The PDK used here is IHP SG13G2 with a modified .lib file: the timing, capacitance and power values were changed, while the .lef, .gds and wire RC files are unchanged. All results below are for the modified .lib, and differ from what the original PDK gives.

File: config.mk
export PLATFORM = ihp-sg13g2
export DESIGN_NAME = led_scroll_engine
export DESIGN_NICKNAME = d
export VERILOG_FILES = /design/src/rtl/led_scroll_engine.sv
export SDC_FILE = /design/constraint.sdc
export NUM_CORES = 1
export LEC_CHECK = 0
export BUFFER_PORTS_ARGS = -buffer_cell sg13g2_buf_1
export CORE_MARGIN = 20
export CORE_UTILIZATION = 50
export DETAILED_ROUTE_END_ITERATION = 16
export GPL_ROUTABILITY_DRIVEN = 0
export LIB_FILES = /design/modified/sg13g2_stdcell_typ_1p20V_25C.lib
export PLACE_DENSITY = 0.7
export SLEW_MARGIN = 20
export SYNTH_ARGS = -nofsm -noshare
export SYNTH_HDL_FRONTEND = slang
export SYNTH_SLANG_ARGS = --single-unit
export TNS_END_PERCENT = 5
File: constraint.sdc
create_clock -name clk_fpga -period 2.5 [get_ports clk_fpga]
set_input_delay 0.375 -clock clk_fpga [delete_from_list [all_inputs] [get_ports clk_fpga]]
set_output_delay 0.375 -clock clk_fpga [all_outputs]
set_load 0.02 [all_outputs]
File: src/rtl/led_scroll_engine.sv
// led_scroll_engine: parametrised LED scroller with internal step divider, four patterns and mirroring.
// Optional PWM dimming of the LED bank is enabled with macro LED_SCROLL_DIM_EN.
module led_scroll_engine #(
  parameter int WIDTH    = 16,
  parameter int CLK_HZ   = 100000000,
  parameter int STEP_HZ  = 10,
  parameter int DIM_DUTY = 8
) (
  input  logic             clk_fpga,
  input  logic             reset,
  input  logic             enable,
  input  logic [1:0]       mode,
  input  logic             dir,
  output logic [WIDTH-1:0] led,
  output logic             step,
  output logic             wrap
);
  typedef enum logic [1:0] {DARK_WALK, LIT_WALK, BOUNCE, FILL} mode_t;
  localparam int DIV = CLK_HZ / STEP_HZ;
  localparam int DW = DIV > 1 ? $clog2(DIV) : 1;
  localparam logic [WIDTH-1:0] ONE = WIDTH'(1);
  mode_t            mode_q;
  logic [WIDTH-1:0] pattern, pattern_next, seq_next, start, shl1, oriented;
  logic [DW-1:0]    divider;
  logic             bounce_up, bounce_next, tick, mode_chg, wrap_c, dim_on;
  function automatic logic [WIDTH-1:0] rev(input logic [WIDTH-1:0] v);
    for (int i = 0; i < WIDTH; i++) rev[i] = v[WIDTH-1-i];
  endfunction
  always_comb begin
    mode_chg = mode != mode_q;
    tick = enable && divider == DW'(DIV - 1);
    start = mode_t'(mode) == DARK_WALK ? ~ONE : mode_t'(mode) == FILL ? '0 : ONE;
    shl1 = {pattern[WIDTH-2:0], 1'b1};
    seq_next = shl1;
    wrap_c = 1'b0;
    bounce_next = bounce_up;
    case (mode_q)
      DARK_WALK: begin
        wrap_c = &pattern;
        seq_next = wrap_c ? ~ONE : shl1;
      end
      LIT_WALK: begin
        wrap_c = ~|pattern;
        seq_next = wrap_c ? ONE : pattern << 1;
      end
      BOUNCE: begin
        // direction flips on the tick that lands on an end bit, so ends are shown once
        seq_next = bounce_up ? pattern << 1 : pattern >> 1;
        bounce_next = bounce_up ? !seq_next[WIDTH-1] : seq_next[0];
        wrap_c = !bounce_up && seq_next[0];
      end
      default: begin
        wrap_c = &pattern;
        seq_next = wrap_c ? '0 : shl1;
      end
    endcase
    pattern_next = mode_chg ? start : tick ? seq_next : pattern;
    oriented = dir ? rev(pattern_next) : pattern_next;
  end
`ifdef LED_SCROLL_DIM_EN
  logic [3:0] pwm_cnt;
  always_ff @(posedge clk_fpga or posedge reset)
    if (reset) pwm_cnt <= '0;
    else pwm_cnt <= pwm_cnt + 4'd1;
  assign dim_on = 32'(pwm_cnt) < DIM_DUTY;
`else
  // DIM_DUTY is a non-negative slot count, so the bank is always fully on here
  assign dim_on = DIM_DUTY >= 0;
`endif
  always_ff @(posedge clk_fpga or posedge reset) begin
    if (reset) begin
      mode_q <= DARK_WALK;
      pattern <= ~ONE;
      divider <= '0;
      bounce_up <= 1'b1;
      led <= ~ONE;
      step <= 1'b0;
      wrap <= 1'b0;
    end else begin
      mode_q <= mode_t'(mode);
      pattern <= pattern_next;
      divider <= (mode_chg || !enable || tick) ? '0 : divider + DW'(1);
      bounce_up <= mode_chg ? 1'b1 : tick ? bounce_next : bounce_up;
      led <= oriented & {WIDTH{dim_on}};
      step <= tick && !mode_chg;
      wrap <= tick && !mode_chg && wrap_c;
    end
  end
endmodule
File: ihp-sg13g2_excerpts/config.mk
# Some lines of ihp-sg13g2/config.mk
# A value set with ?= is a default, which the design's own settings replace.
export DONT_USE_CELLS += \
sg13g2_lgcp_1 \
sg13g2_sighold \
sg13g2_slgcp_1 \
sg13g2_dfrbp_2
export MIN_ROUTING_LAYER    ?= Metal2
export MAX_ROUTING_LAYER    ?= Metal5
File: ihp-sg13g2_excerpts/tech.lef
# Some lines of ihp-sg13g2/lef/sg13g2_tech.lef
LAYER Metal1
  TYPE ROUTING ;
  DIRECTION HORIZONTAL ;
  PITCH 0.42 ;
  WIDTH 0.16 ;
END Metal1
LAYER Metal2
  TYPE ROUTING ;
  DIRECTION VERTICAL ;
  PITCH 0.48 ;
  WIDTH 0.20 ;
END Metal2
LAYER Metal3
  TYPE ROUTING ;
  DIRECTION HORIZONTAL ;
  PITCH 0.42 ;
  WIDTH 0.20 ;
END Metal3
LAYER Metal4
  TYPE ROUTING ;
  DIRECTION VERTICAL ;
  PITCH 0.48 ;
  WIDTH 0.20 ;
END Metal4
LAYER Metal5
  TYPE ROUTING ;
  DIRECTION HORIZONTAL ;
  PITCH 0.42 ;
  WIDTH 0.20 ;
END Metal5
# Some lines of ihp-sg13g2/lef/sg13g2_stdcell.lef
SITE CoreSite
  CLASS CORE ;
  SIZE 0.48 BY 3.78 ;
END CoreSite
File: ihp-sg13g2_excerpts/setRC.tcl
# Some lines of ihp-sg13g2/setRC.tcl
# Resistance in kohm and capacitance in pF, per um of wire. Final timing uses extracted values instead.
set_layer_rc -layer Metal2 -resistance 2.53519E-03 -capacitance 1.69121E-04
set_layer_rc -layer Metal3 -resistance 1.54329E-03 -capacitance 1.82832E-04
set_layer_rc -layer Metal4 -resistance 6.31424E-04 -capacitance 1.66454E-04
set_layer_rc -layer Metal5 -resistance 6.84051E-04 -capacitance 8.57431E-05
set_wire_rc -signal -resistance 2.07259E-03 -capacitance 1.73072E-04
set_wire_rc -clock -resistance 2.48603E-03 -capacitance 1.44812E-04
File: ihp-sg13g2_excerpts/modified/cells.lib
/* Modified .lib (not the original IHP SG13G2 values) */
/* Excerpt of the modified library that the flow read. Cells: for some kinds of gate, the type with
   the most instances after synthesis of run 1. It also covers part of the worst setup path after
   layout of run 1. Delay tables are given for some arcs of that path, cut to the rows and columns
   near its slews and loads. Of an arc's conditions, only those that set its delay on the path are
   kept. Further tables are examples, with their first few index points only. Everything else is
   left out. */
/* /design/modified/sg13g2_stdcell_typ_1p20V_25C.lib (modified) */
library (sg13g2_stdcell_typ_1p20V_25C) {
  delay_model : table_lookup;
  capacitive_load_unit (1,pf);
  leakage_power_unit : "1pW";
  time_unit : "1ns";
  voltage_unit : "1V";
  nom_voltage : 1.2;
  power_lut_template (POWER_7x7ds1) {
    variable_1 : input_transition_time;
    variable_2 : total_output_net_capacitance;
  }
  lu_table_template (TIMING_DELAY_7x7ds1) {
    variable_1 : input_net_transition;
    variable_2 : total_output_net_capacitance;
  }
  power_lut_template (passive_POWER_7x1ds1) {
    variable_1 : input_transition_time;
  }
  cell (sg13g2_a221oi_1) {
    area : 14.5152;
    cell_leakage_power : 258.884;
    pin (Y) {
      direction : "output";
      function : "!((A1*A2)+(B1*B2)+C1)";
      max_capacitance : 0.3;
      timing () {
        related_pin : "A2";
        timing_sense : negative_unate;
        timing_type : combinational;
        when : "(A1 * B1 * !B2 * !C1)";
        cell_rise (TIMING_DELAY_7x7ds1) {
          index_1 ("0.0186, 0.0966");
          index_2 ("0.001, 0.0234");
          values ( \
            "0.0688002, 0.184602", \
            "0.086355, 0.202886" \
          );
        }
      }
    }
    pin (A1) {
      direction : "input";
      capacitance : 0.00284789;
    }
    pin (A2) {
      direction : "input";
      capacitance : 0.00288237;
    }
    pin (B1) {
      direction : "input";
      capacitance : 0.00280755;
    }
    pin (B2) {
      direction : "input";
      capacitance : 0.00289977;
    }
    pin (C1) {
      direction : "input";
      capacitance : 0.00274166;
    }
  }
  cell (sg13g2_and3_1) {
    area : 12.7008;
    cell_leakage_power : 318.257;
    pin (X) {
      direction : "output";
      function : "(A*B*C)";
      max_capacitance : 0.3;
    }
    pin (A) {
      direction : "input";
      capacitance : 0.00301751;
    }
    pin (B) {
      direction : "input";
      capacitance : 0.00299215;
    }
    pin (C) {
      direction : "input";
      capacitance : 0.00300175;
    }
  }
  cell (sg13g2_and4_2) {
    area : 16.3296;
    pin (X) {
      direction : "output";
      function : "(A*B*C*D)";
      max_capacitance : 0.6;
      timing () {
        related_pin : "B";
        timing_sense : positive_unate;
        timing_type : combinational;
        cell_rise (TIMING_DELAY_7x7ds1) {
          index_1 ("0.0186, 0.0966");
          index_2 ("0.001, 0.0468, 0.078");
          values ( \
            "0.141822, 0.232378, 0.275421", \
            "0.169965, 0.260462, 0.303909" \
          );
        }
      }
    }
    pin (A) {
      direction : "input";
      capacitance : 0.00282467;
    }
    pin (B) {
      direction : "input";
      capacitance : 0.00296617;
    }
    pin (C) {
      direction : "input";
      capacitance : 0.00296356;
    }
    pin (D) {
      direction : "input";
      capacitance : 0.00297155;
    }
  }
  cell (sg13g2_buf_1) {
    area : 7.2576;
    cell_leakage_power : 200.777;
    pin (X) {
      direction : "output";
      function : "A";
      max_capacitance : 0.3;
      timing () {
        related_pin : "A";
        timing_sense : positive_unate;
        timing_type : combinational;
        cell_rise (TIMING_DELAY_7x7ds1) {
          index_1 ("0.0186, 0.0966, 0.174, 0.3294");
          index_2 ("0.0234, 0.039");
          values ( \
            "0.0784142, 0.108046", \
            "0.101475, 0.131155", \
            "0.11613, 0.145753", \
            "0.137839, 0.167406" \
          );
        }
      }
    }
    pin (A) {
      direction : "input";
      capacitance : 0.00262553;
    }
  }
  cell (sg13g2_dfrbpq_1) {
    area : 48.9888;
    cell_leakage_power : 1204.82;
    pin (Q) {
      direction : "output";
      function : "IQ";
      max_capacitance : 0.3;
      timing () {
        related_pin : "CLK";
        timing_sense : non_unate;
        timing_type : rising_edge;
        cell_rise (TIMING_DELAY_7x7ds1) {
          index_1 ("0.0186, 0.0966, 0.174");
          index_2 ("0.001, 0.0234");
          values ( \
            "0.131302, 0.186107", \
            "0.162862, 0.21815", \
            "0.184424, 0.23961" \
          );
        }
      }
    }
    pin (CLK) {
      direction : "input";
      capacitance : 0.0034898;
      internal_power () {
        rise_power (passive_POWER_7x1ds1) {
          index_1 ("0.0186, 0.0966");
          values ( \
            "0.0101631, 0.00980766" \
          );
        }
      }
    }
    pin (D) {
      direction : "input";
      capacitance : 0.00178872;
    }
    pin (RESET_B) {
      direction : "input";
      capacitance : 0.00640919;
    }
    ff (IQ,IQN) {
      clear : "RESET_B'";
      clocked_on : "CLK";
      next_state : "D";
    }
  }
  cell (sg13g2_inv_1) {
    area : 5.4432;
    cell_leakage_power : 125.376;
    pin (Y) {
      direction : "output";
      function : "!(A)";
      max_capacitance : 0.3;
      timing () {
        related_pin : "A";
        timing_sense : negative_unate;
        timing_type : combinational;
        cell_rise (TIMING_DELAY_7x7ds1) {
          index_1 ("0.0186, 0.0966, 0.174");
          index_2 ("0.001, 0.0234, 0.039");
          values ( \
            "0.0176856, 0.0730113, 0.110198", \
            "0.0342567, 0.109546, 0.148214", \
            "0.042535, 0.138486, 0.181664" \
          );
        }
      }
    }
    pin (A) {
      direction : "input";
      capacitance : 0.00272408;
    }
  }
  cell (sg13g2_mux2_1) {
    area : 18.144;
    cell_leakage_power : 655.262;
    pin (X) {
      direction : "output";
      function : "(!S*A0)+(S*A1)";
      max_capacitance : 0.3;
      timing () {
        related_pin : "A0";
        timing_sense : positive_unate;
        timing_type : combinational;
        cell_rise (TIMING_DELAY_7x7ds1) {
          index_1 ("0.0186, 0.0966");
          index_2 ("0.001, 0.0234");
          values ( \
            "0.0521009, 0.0986729", \
            "0.0755211, 0.122313" \
          );
        }
      }
    }
    pin (A0) {
      direction : "input";
      capacitance : 0.00250249;
    }
    pin (A1) {
      direction : "input";
      capacitance : 0.00259615;
    }
    pin (S) {
      direction : "input";
      capacitance : 0.00454528;
    }
  }
  cell (sg13g2_nand2_1) {
    area : 7.2576;
    cell_leakage_power : 117.806;
    pin (Y) {
      direction : "output";
      function : "!(A*B)";
      max_capacitance : 0.3;
    }
    pin (A) {
      direction : "input";
      capacitance : 0.00268391;
    }
    pin (B) {
      direction : "input";
      capacitance : 0.00276965;
    }
  }
  cell (sg13g2_nand4_1) {
    area : 10.8864;
    pin (Y) {
      direction : "output";
      function : "!(A*B*C*D)";
      max_capacitance : 0.3;
      timing () {
        related_pin : "D";
        timing_sense : negative_unate;
        timing_type : combinational;
        cell_fall (TIMING_DELAY_7x7ds1) {
          index_1 ("0.0186, 0.0966");
          index_2 ("0.001, 0.0234");
          values ( \
            "0.0622172, 0.195667", \
            "0.0815955, 0.217489" \
          );
        }
      }
    }
    pin (A) {
      direction : "input";
      capacitance : 0.00267006;
    }
    pin (B) {
      direction : "input";
      capacitance : 0.00279962;
    }
    pin (C) {
      direction : "input";
      capacitance : 0.00281704;
    }
    pin (D) {
      direction : "input";
      capacitance : 0.00278939;
    }
  }
  cell (sg13g2_nor2_1) {
    area : 7.2576;
    cell_leakage_power : 143.458;
    pin (Y) {
      direction : "output";
      function : "!(A+B)";
      max_capacitance : 0.3;
      internal_power () {
        related_pin : "B";
        rise_power (POWER_7x7ds1) {
          index_1 ("0.0186, 0.0966, 0.174");
          index_2 ("0.001, 0.0234");
          values ( \
            "0.00244761, 0.00290542", \
            "0.00235621, 0.00262787", \
            "0.00252505, 0.00260363" \
          );
        }
      }
    }
    pin (A) {
      direction : "input";
      capacitance : 0.00282783;
    }
    pin (B) {
      direction : "input";
      capacitance : 0.00271473;
    }
  }
  cell (sg13g2_nor4_2) {
    area : 21.7728;
    pin (Y) {
      direction : "output";
      function : "!(A+B+C+D)";
      max_capacitance : 0.6;
      timing () {
        related_pin : "A";
        timing_sense : negative_unate;
        timing_type : combinational;
        cell_rise (TIMING_DELAY_7x7ds1) {
          index_1 ("0.174, 0.3294");
          index_2 ("0.001, 0.0468");
          values ( \
            "0.104254, 0.293525", \
            "0.119637, 0.316862" \
          );
        }
      }
    }
    pin (A) {
      direction : "input";
      capacitance : 0.00535576;
    }
    pin (B) {
      direction : "input";
      capacitance : 0.00531696;
    }
    pin (C) {
      direction : "input";
      capacitance : 0.00527502;
    }
    pin (D) {
      direction : "input";
      capacitance : 0.00514659;
    }
  }
  cell (sg13g2_o21ai_1) {
    area : 9.072;
    cell_leakage_power : 290.006;
    pin (Y) {
      direction : "output";
      function : "!((A1+A2)*B1)";
      max_capacitance : 0.3;
      timing () {
        related_pin : "B1";
        timing_sense : negative_unate;
        timing_type : combinational;
        when : "(!A1 * A2)";
        cell_fall (TIMING_DELAY_7x7ds1) {
          index_1 ("0.0186, 0.0966, 0.174");
          index_2 ("0.001, 0.0234");
          values ( \
            "0.0167929, 0.0689816", \
            "0.0282253, 0.0906978", \
            "0.0342961, 0.109262" \
          );
        }
      }
    }
    pin (A1) {
      direction : "input";
      capacitance : 0.00310183;
    }
    pin (A2) {
      direction : "input";
      capacitance : 0.00307335;
    }
    pin (B1) {
      direction : "input";
      capacitance : 0.00295286;
    }
  }
  cell (sg13g2_or3_1) {
    area : 12.7008;
    cell_leakage_power : 193.858;
    pin (X) {
      direction : "output";
      function : "(A+B+C)";
      max_capacitance : 0.3;
      timing () {
        related_pin : "A";
        timing_sense : positive_unate;
        timing_type : combinational;
        cell_rise (TIMING_DELAY_7x7ds1) {
          index_1 ("0.0186, 0.0966");
          index_2 ("0.001, 0.0234");
          values ( \
            "0.0451895, 0.0925379", \
            "0.0738094, 0.121434" \
          );
        }
      }
    }
    pin (A) {
      direction : "input";
      capacitance : 0.00267206;
    }
    pin (B) {
      direction : "input";
      capacitance : 0.00260346;
    }
    pin (C) {
      direction : "input";
      capacitance : 0.00247517;
    }
  }
  cell (sg13g2_xor2_1) {
    area : 14.5152;
    cell_leakage_power : 334.519;
    pin (X) {
      direction : "output";
      function : "(A^B)";
      max_capacitance : 0.3;
      timing () {
        related_pin : "A";
        timing_sense : non_unate;
        timing_type : combinational;
        cell_rise (TIMING_DELAY_7x7ds1) {
          index_1 ("0.0186, 0.0966, 0.174");
          index_2 ("0.001, 0.0234, 0.039");
          values ( \
            "0.0311249, 0.101054, 0.148947", \
            "0.04629, 0.118597, 0.166646", \
            "0.0555705, 0.133364, 0.181816" \
          );
        }
      }
      internal_power () {
        related_pin : "B";
        rise_power (POWER_7x7ds1) {
          index_1 ("0.0186, 0.0966");
          index_2 ("0.001, 0.0234");
          values ( \
            "0.00816371, 0.00768268", \
            "0.0073631, 0.00729933" \
          );
        }
      }
    }
    pin (A) {
      direction : "input";
      capacitance : 0.00620489;
    }
    pin (B) {
      direction : "input";
      capacitance : 0.00554646;
    }
  }
}
(results with the modified .lib)
Word level (Yosys, flattened, before mapping)
Cells that the tools add are included.
{"block": "word_totals", "reg_bits": 61, "input_bits": 6, "elab_cells": 47, "out_inout_bits": 18}
{"block": "op_classes", "eq_ne": 6, "reduce_logical": 17, "muxes": 16, "add_sub_neg": 1}
{"op": "$mux 16", "n": 8}
{"op": "$pmux 16 s3", "n": 1}
{"op": "$add 24x1->24 const B", "n": 1}
{"op": "$eq 24x24->1 const B", "n": 1}
{"op": "$mux 24", "n": 1}
{"op": "$reduce_and 16->1", "n": 1}
{"op": "$reduce_or 16->1", "n": 1}
{"op": "$logic_not 1->1", "n": 5}
{"op": "$mux 1", "n": 5}
{"op": "$eq 2x2->1 const B", "n": 2}
{"op": "$logic_and 1x1->1", "n": 4}
{"op": "$logic_not 2->1", "n": 2}
{"op": "$ne 3x1->1 const B", "n": 1}
{"op": "$eq 2x1->1 const B", "n": 1}
{"op": "$logic_or 1x1->1", "n": 2}
{"op": "$ne 2x2->1", "n": 1}
{"op": "$pmux 1 s2", "n": 1}
{"op": "$reduce_and 2->1", "n": 1}
{"op": "$reduce_bool 2->1", "n": 1}

Depth between registers and ports, before layout
Gate-level depths: netlist of run 1.
{"block": "logic_depth", "ltp_word": 6, "mapped_depth": 8, "mapped_depth_nobuf": 6}

Least setup slack after synthesis of run 1
OpenSTA, ideal clock, no wires.
{"block": "synth_timing", "path_type": "reg-to-reg", "start": "register divider[1]", "end": "register led[12]", "stages_incl_launch_ff": 8, "required_time_ns": 2.393, "path_slack_ns": 1.427, "t_arrival_ns": 0.966, "synth_period_minus_slack_ns": 1.073, "path_cell_list": "dfrbpq_1 > and4_2 > nand4_1 > nor4_2 > buf_8 > o21ai_1 > and3_2 > a221oi_1"}
{"block": "synth_between", "elab_chain_cells": 5}
{"item": "from (decl)", "line": "24", "source": "logic [DW-1:0] divider;"}
{"item": "from (signal assigned)", "line": "82", "source": "divider <= (mode_chg || !enable || tick) ? '0 : divider + DW'(1);"}
{"item": "$eq 24x24->1", "line": "31", "source": "tick = enable && divider == DW'(DIV - 1);"}
{"item": "$logic_and 1x1->1", "line": "31"}
{"item": "$mux 16 (2 in a row)", "line": "57", "source": "pattern_next = mode_chg ? start : tick ? seq_next : pattern;"}
{"item": "$mux 16", "line": "58", "source": "oriented = dir ? rev(pattern_next) : pattern_next;"}
{"item": "to (signal assigned)", "line": "76", "source": "led <= ~ONE;"}
{"item": "to (signal assigned)", "line": "84", "source": "led <= oriented & {WIDTH{dim_on}};"}
{"item": "to (decl)", "line": "14", "source": "output logic [WIDTH-1:0] led,"}
Every way passes these cells.
A chain may end at the register's enable or synchronous reset.

Worst setup path after layout of run 1
{"block": "layout_timing", "start": "register divider[1]", "end": "register led[9]"}
Same word-level chain as after synthesis.

The excerpt's cells in the synthesized netlist of run 1
{"lib_cell": "dfrbpq_1", "n": 61, "total_area_um2": 2988.3}
{"lib_cell": "nor2_1", "n": 40, "total_area_um2": 290.3}
{"lib_cell": "nand2_1", "n": 23, "total_area_um2": 166.9}
{"lib_cell": "o21ai_1", "n": 22, "total_area_um2": 199.6}
{"lib_cell": "inv_1", "n": 20, "total_area_um2": 108.9}
{"lib_cell": "xor2_1", "n": 17, "total_area_um2": 246.8}
{"lib_cell": "a221oi_1", "n": 14, "total_area_um2": 203.2}
{"lib_cell": "mux2_1", "n": 12, "total_area_um2": 217.7}
{"lib_cell": "buf_1", "n": 12, "total_area_um2": 87.1}
{"lib_cell": "nand4_1", "n": 10, "total_area_um2": 108.9}
{"lib_cell": "and3_1", "n": 8, "total_area_um2": 101.6}
{"lib_cell": "or3_1", "n": 3, "total_area_um2": 38.1}
{"lib_cell": "nor4_2", "n": 1, "total_area_um2": 21.8}
{"lib_cell": "and4_2", "n": 1, "total_area_um2": 16.3}
{"lib_cell": "types not in the excerpt (17)", "n": 71, "total_area_um2": 791.0}
{"lib_cell": "total", "n": 315, "total_area_um2": 5586.5}

Cell delays on the worst setup path of the routed design of run 1
Loads are pin plus wire capacitance. Wire resistance can move a delay away from a plain table lookup.
{"block": "layout_launch", "path_type": "reg-to-reg", "launch_clock_arrival_ns": 0.2273}
{"lib_cell": "dfrbpq_1", "pins": "CLK -> Q", "edge_in_out": "rise -> rise", "input_wire_delay_ns": 0.0000, "input_transition_ns": 0.0200, "fanout": 4, "load_pF": 0.0181, "arc_delay_ns": 0.1736, "t_out_ns": 0.4009}
{"lib_cell": "and4_2", "pins": "B -> X", "edge_in_out": "rise -> rise", "input_wire_delay_ns": 0.0001, "input_transition_ns": 0.0681, "fanout": 5, "load_pF": 0.0221, "arc_delay_ns": 0.2012, "t_out_ns": 0.6022}
{"lib_cell": "nand4_1", "pins": "D -> Y", "edge_in_out": "rise -> fall", "input_wire_delay_ns": 0.0003, "input_transition_ns": 0.0706, "fanout": 3, "load_pF": 0.0213, "arc_delay_ns": 0.1974, "t_out_ns": 0.8000}
{"lib_cell": "nor4_2", "pins": "A -> Y", "edge_in_out": "fall -> rise", "input_wire_delay_ns": 0.0004, "input_transition_ns": 0.1955, "fanout": 5, "load_pF": 0.0215, "arc_delay_ns": 0.1915, "t_out_ns": 0.9919}
{"lib_cell": "buf_1", "pins": "A -> X", "edge_in_out": "rise -> rise", "input_wire_delay_ns": 0.0003, "input_transition_ns": 0.1600, "fanout": 7, "load_pF": 0.0282, "arc_delay_ns": 0.1225, "t_out_ns": 1.1146}
{"lib_cell": "buf_1", "pins": "A -> X", "edge_in_out": "rise -> rise", "input_wire_delay_ns": 0.0003, "input_transition_ns": 0.0826, "fanout": 7, "load_pF": 0.0275, "arc_delay_ns": 0.1050, "t_out_ns": 1.2200}
{"lib_cell": "buf_1", "pins": "A -> X", "edge_in_out": "rise -> rise", "input_wire_delay_ns": 0.0004, "input_transition_ns": 0.0805, "fanout": 8, "load_pF": 0.0324, "arc_delay_ns": 0.1136, "t_out_ns": 1.3339}
{"lib_cell": "o21ai_1", "pins": "B1 -> Y", "edge_in_out": "rise -> fall", "input_wire_delay_ns": 0.0001, "input_transition_ns": 0.0938, "fanout": 1, "load_pF": 0.0038, "arc_delay_ns": 0.0355, "t_out_ns": 1.3695}
{"lib_cell": "and3_2", "pins": "C -> X", "edge_in_out": "fall -> fall", "input_wire_delay_ns": 0.0000, "input_transition_ns": 0.0334, "fanout": 3, "load_pF": 0.0111, "arc_delay_ns": 0.0951, "t_out_ns": 1.4646}
{"lib_cell": "a221oi_1", "pins": "A2 -> Y", "edge_in_out": "fall -> rise", "input_wire_delay_ns": 0.0001, "input_transition_ns": 0.0304, "fanout": 1, "load_pF": 0.0048, "arc_delay_ns": 0.0911, "t_out_ns": 1.5558}
{"block": "layout_path_end", "t_arrival_ns": 1.5559, "required_time_ns": 2.6146, "path_slack_ns": 1.0587}

(results with the modified .lib)
==> results of run 1 <==
## cell type report
cell class / count / area [µm²] / share of cell area [%]
inverter: 20 / 109 / 1.74
sequential: 61 / 2990 / 47.9
clock buffer: 20 / 419 / 6.72
multi-input combinational: 219 / 2360 / 37.8
timing repair buffer: 50 / 363 / 5.82
## per-layer routing
metal / GRT usage, % / wire length, µm / vias to the layer above / share of wire (%)
Metal1: - / - / 1263 / -
Metal2: 14.3 / 4510 / 1092 / 50
Metal3: 10.0 / 4330 / 40 / 48
Metal4: 0 / 173 / 0 / 1.9
Metal5: 0 / 0 / - / 0
## power groups by stage
stage	combinational, µW	clock, µW	sequential (µW)
floorplan	97.9	0	1270
global placement	143	0	1270
detailed placement	145	0	1270
CTS	146	1070	1270
global route	158	1110	1270
finish	145	1060	1270
## worst min-delay path: stages (launching register included)
cell      delay (ns)
dfrbpq_1        0.15
xor2_1          0.04
nor2_1          0.02
## cells by family (layout without fill, tap and decap cells)
| logic type | count (synthesis) | in the layout | share of synthesized area (%) |
|---|---|---|---|
| buffers and inverters | 35 | 90 | 4.25 |
| and+or+nand+nor | 130 | 130 | 21.9 |
| DFF | 61 | 61 | 53.5 |
| AOI/OAI and AO/OA | 51 | 51 | 9.68 |
| muxes | 12 | 12 | 3.90 |
| xor gates and xnor gates | 26 | 26 | 6.76 |
## state kept, by name (all words and copies together), names as in the netlist
name	cells
bounce_up	1
pattern	16
step	1
led	16
mode_q	2
wrap	1
divider	24
## cell usage after synthesis (all sizes together), types with 11 or more instances
cell    number
dfrbpq      61
nor2        40
inv         20
buf         15
a21oi       14
nand2       23
o21ai       22
and3        11
a221oi      14
mux2        12
xor2        17
## through the flow
stage | hold WS [ns] | cells | area [µm²] | power [µW] | utilization, %
final | 0.239 | 370 | 6240 | 2470 | 58.2
after detailed placement | 0.234 | 350 | 5820 | 1420 | 54.3
after global routing | 0.247 | 370 | 6240 | 2540 | 58.2
after global placement | 0.234 | 350 | 5820 | 1420 | 54.3
after floorplan | 0.219 | 315 | 5590 | 1360 | -
after CTS | 0.241 | 370 | 6240 | 2480 | 58.2
## final timing paths
path                       startpoint           to  slack, ns  cells after the start
setup reg to reg           divider[1]       led[9]       1.06                      9
hold / removal             divider[3]   divider[3]       0.24                      2
max in group asynchronous       reset       led[8]       1.57                      5
setup / recovery           divider[1]       led[9]       1.06                      9
min in group asynchronous       reset  pattern[12]       0.43                      2
hold reg to reg            divider[3]   divider[3]       0.24                      2
==> run_results.csv, run 1 <==
group,metric,value,unit
timing,final_hold_viol_count,0,
synthesis,synth_top_area_share,53.5,%
clocking,cts_tree,"done",
floorplan,n_tap_cell,0,
status,failed_checks,"max-fanout violations",
synthesis,synth.area.top_cells,"dfrbpq_1, nor2_1, xor2_1",
timing,fin_ws,1.06,ns
timing,finalSetupViolCount,0,
critical_path,required,2.61,ns
timing,fin_crit_sh,57.7,%
drt,postRouteWirelength,9010,µm
critical_path,cp.arrival,1.56,ns
synthesis,syn-num-nets,321,
power_and_ir_drop,seq_power_share,51.2,%
drt,viasPerCell,6.47,
synthesis,synth_top_area_cell,"dfrbpq_1",
clocking,clock_latency,0.23,ns
synthesis,ys_seq_area_share,53.5,%
critical_path,crit_path_max_fanout,8,
cells_and_area,final_cell_mix,"dfrbpq_1, buf_1, nor2_1, nand2_1, o21ai_1",
critical_path,end_kind,"flop",
clocking,cts_buffers,17,
placement,pre_cts_ws,1.07,ns
global_routing,antenna_found_initial,0,
timing,tightest_slew,0.262,ns
drt,first_iter_violations,117,
synthesis,syn_inst,315,
cells_and_area,area_growth_syn_to_layout,11.7,%
status,outcome,"finished with violations",
synthesis,synth_ff_type,"dfrbpq_1",
global_routing,grt_pass1_wl,14600,µm
clocking,clk_pin_slew,0.02,ns
synthesis,yosysUniqueCellTypes,31,
global_routing,grt_pass1_vias,2378,
cells_and_area,layout_commonest_cell,"dfrbpq_1",
global_routing,grt_max_degree,17,
drt,postRouteAntennaNets,0,
floorplan,io_pins,24,
power_and_ir_drop,switching_share,17.3,%
cells_and_area,nFillCells,571,
timing,fin_crit,1.44,ns
min_path,hold_path_class,"reg -> reg",
clocking,cts_setup_buffers,0,
clocking,cts-root-buf,"buf_4",
clocking,clock_sinks,61,
synthesis,avgSynthCellArea,17.7,µm²
drt,route.vias.total,2395,
timing,slew_headroom,89.5,%
critical_path,cp_top_family,"simple AND/OR/NAND/NOR gates",
floorplan,die_w,146,µm
floorplan,initial_core_util,52.1,%
power_and_ir_drop,pwr-share-clk,42.9,%
critical_path,cp_cell_sequence,"and4_2, nand4_1, nor4_2, buf_1, buf_1, buf_1, o21ai_1, and3_2, a221oi_1",
drt,routedWlPerCell,24.4,µm
timing,drv_fanout,1,
critical_path,cp-start-kind,"flop",
floorplan,die_h,146,µm
clocking,htreeDepth,4,
timing,totalNegativeSetupSlack,0,ns
power_and_ir_drop,power_density,396,nW/µm²
cells_and_area,diodes,0,
timing,rsz0062_at_grt,"false",
placement,dp_hpwl,6670,µm
power_and_ir_drop,combPwrFrac,5.8,%
clocking,postCtsHoldBufs,0,
power_and_ir_drop,power.switching,429,µW
critical_path,slowest_delay,0.20,ns
global_routing,overflow,0,
drt,post-route-drc-count,0,
global_routing,track_usage,5.97,%
drt,drt-pass1-iter-count,4,
floorplan,die_area,21200,µm²
critical_path,cp_common_cell,"buf_1",
critical_path,crit_slowest_cell,"and4_2",
floorplan,rows,27,
timing,max_freq,694,MHz
synthesis,netlist_area,5590,µm²
power_and_ir_drop,irDropWorstVdd,5.61,mV
power_and_ir_drop,p_int,2040,µW
power_and_ir_drop,p_leak,0.539,µW
clocking,clock_path_buffers,2,
synthesis,yosys_warnings,1,
timing,skew,0.00400,ns
critical_path,path_buf_inv,3,
timing,slew_viol_final,0,
critical_path,critical_path_class,"reg -> reg",
synthesis,ys_ff_latch,61,
clocking,cts_resized,0,
cells_and_area,drive_gt1_share,7.30,%
cells_and_area,fin_nets,375,
flow_run,maxCapViolations,0,
floorplan,core-area,10700,µm²
placement,io_buffers,23,
No activity file was read; power rests on OpenSTA's default activity.
==> run 2, diff against run 1 <==
- clock period: 2.5 -> 1.4 ns (I/O delays scaled with it)
(results with the modified .lib)
==> run 2 against run 1 <==
The run still ends with max-fanout violations unresolved; clock power increased by 77%; sequential power grew 78%; final cell count increased by 0.81%; hold slack worse by 0.16 ns; die area did not move; flip-flop and latch count is the same; via count is 4.2% lower; routed wire length rose by 0.22%; largest power group unchanged; highest routed layer unchanged.
==> run_results.csv, run 2 (synthesized netlist as in run 1, its figures left out) <==
group,metric,value,unit
status,outcome,"finished with violations",
status,failed_checks,"max-fanout violations",
global_routing,overflow,0,
timing,slew_headroom,88.2,%
timing,max_freq,778,MHz
floorplan,die_w,146,µm
drt,drt-pass1-iter-count,4,
cells_and_area,diodes,0,
floorplan,die_area,21200,µm²
clocking,cts_resized,0,
drt,first_iter_violations,123,
floorplan,die_h,146,µm
clocking,cts_buffers,17,
drt,route.vias.total,2295,
cells_and_area,regArea,2990,µm²
power_and_ir_drop,irDropWorstVdd,8.99,mV
drt,routed-wl-metal4,111,µm
global_routing,grt_max_degree,17,
cells_and_area,nFillCells,575,
min_path,hold_path_class,"in -> reg",
critical_path,cp.arrival,1.41,ns
power_and_ir_drop,power,4400,µW
cells_and_area,layout_commonest_cell,"dfrbpq_1",
timing,skew,0.00363,ns
critical_path,end_kind,"flop",
timing,drv_fanout,1,
clocking,cts-root-buf,"buf_4",
timing,fin_crit_sh,91.8,%
floorplan,initial_core_util,52.1,%
global_routing,antenna_found_initial,0,
flow_run,maxCapViolations,0,
floorplan,rows,27,
global_routing,track_usage,6.27,%
cells_and_area,fin_nets,378,
global_routing,grt_pass1_wl,14900,µm
power_and_ir_drop,power_density,702,nW/µm²
drt,viasPerCell,6.15,
timing,final_hold_viol_count,0,
placement,pre_cts_ws,0.142,ns
timing,finalSetupViolCount,0,
critical_path,crit_path_max_fanout,8,
drt,wl_metal2,4570,µm
timing,slew_viol_final,0,
clocking,clock_sinks,61,
drt,routedWlPerCell,24.2,µm
cells_and_area,area_growth_syn_to_layout,12.2,%
cells_and_area,final_cell_mix,"dfrbpq_1, buf_1, nor2_1, nand2_1, o21ai_1",
timing,rsz0062_at_grt,"false",
floorplan,io_pins,24,
cells_and_area,regMostFlops,"divider",
clocking,clock_latency,0.23,ns
placement,dp_hpwl,6760,µm
timing,fin_crit,1.28,ns
clocking,htreeDepth,4,
clocking,cts_setup_buffers,0,
power_and_ir_drop,p_leak,0.537,µW
cells_and_area,largest_reg_flops,24,
drt,postRouteWirelength,9030,µm
clocking,clock_path_buffers,2,
timing,totalNegativeSetupSlack,0,ns
drt,wl_metal3,4350,µm
cells_and_area,drive_gt1_share,8.04,%
critical_path,required,1.52,ns
drt,post-route-drc-count,0,
drt,postRouteAntennaNets,0,
floorplan,n_tap_cell,0,
global_routing,grt_pass1_vias,2405,
critical_path,cp-start-kind,"flop",
cells_and_area,multi_input_area,2360,µm²
floorplan,core-area,10700,µm²
cells_and_area,largestRegisters,"divider: 24 flops, led: 16 flops, pattern: 16 flops",
placement,io_buffers,23,
timing,fin_ws,0.115,ns
timing,tightest_slew,0.295,ns
clocking,cts_tree,"done",
critical_path,critical_path_class,"reg -> reg",
clocking,clk_pin_slew,0.02,ns
clocking,postCtsHoldBufs,0,
-- run 2: changes by cell type in the layout (fill, tap and decap cells not counted), sizes merged --
| cell | change |
|---|---|
| buf | +3 |
-- run 2: power by group --
part	switching (µW)	total (µW)	internal, µW
sequential	48.8	2260	2210
clock	548	1880	1330
combinational	153	259	106
-- run 2: worst paths after layout --
| check | start | to | slack, ns | cells past startpoint |
|---|---|---|---|---|
| worst min register to register | divider[20] | divider[20] | 0.24 | 2 |
| worst max register to register | divider[2] | led[6] | 0.12 | 8 |
| min in group asynchronous | reset | mode_q[0] | 0.17 | 2 |
| max in group asynchronous | reset | divider[13] | 0.85 | 4 |
| worst min-delay path | mode[0] | mode_q[0] | 0.08 | 1 |
| worst max-delay path | divider[2] | led[6] | 0.12 | 8 |
-- run 2: per-layer routing --
layer	vias up	part of all wire [%]	GRT usage [%]
Metal2	1009	51	15.2
Metal5	-	0	0
Metal1	1269	-	-
Metal4	0	1.2	0.0216
Metal3	17	48	10.4
-- run 2: final cells by class --
| class | count | area share, % |
|---|---|---|
| clock buffer | 20 | 6.69 |
| multi-input combinational | 219 | 37.7 |
| timing repair buffer | 53 | 6.20 |
| sequential | 61 | 47.7 |
| inverter | 20 | 1.77 |
-- run 2: worst max-delay path, cell delays in order (launching register included) --
cell	delay (ns)
dfrbpq_1	0.17
and4_2	0.22
nand4_1	0.17
nor4_2	0.21
buf_1	0.13
buf_1	0.10
nand3b_1	0.08
o21ai_1	0.05
a221oi_1	0.05
-- run 2: through the flow --
step / instances / utilization (%) / area [µm²] / hold WS, ns
4_1_cts: 373 / 58.4 / 6270 / 0.0787
3_5_place_dp: 353 / 54.5 / 5850 / 0.236
6_report: 373 / 58.4 / 6270 / 0.0832
3_3_place_gp: 353 / 54.5 / 5850 / 0.234
5_1_grt: 373 / 58.4 / 6270 / 0.0710
2_1_floorplan: 315 / - / 5590 / 0.219
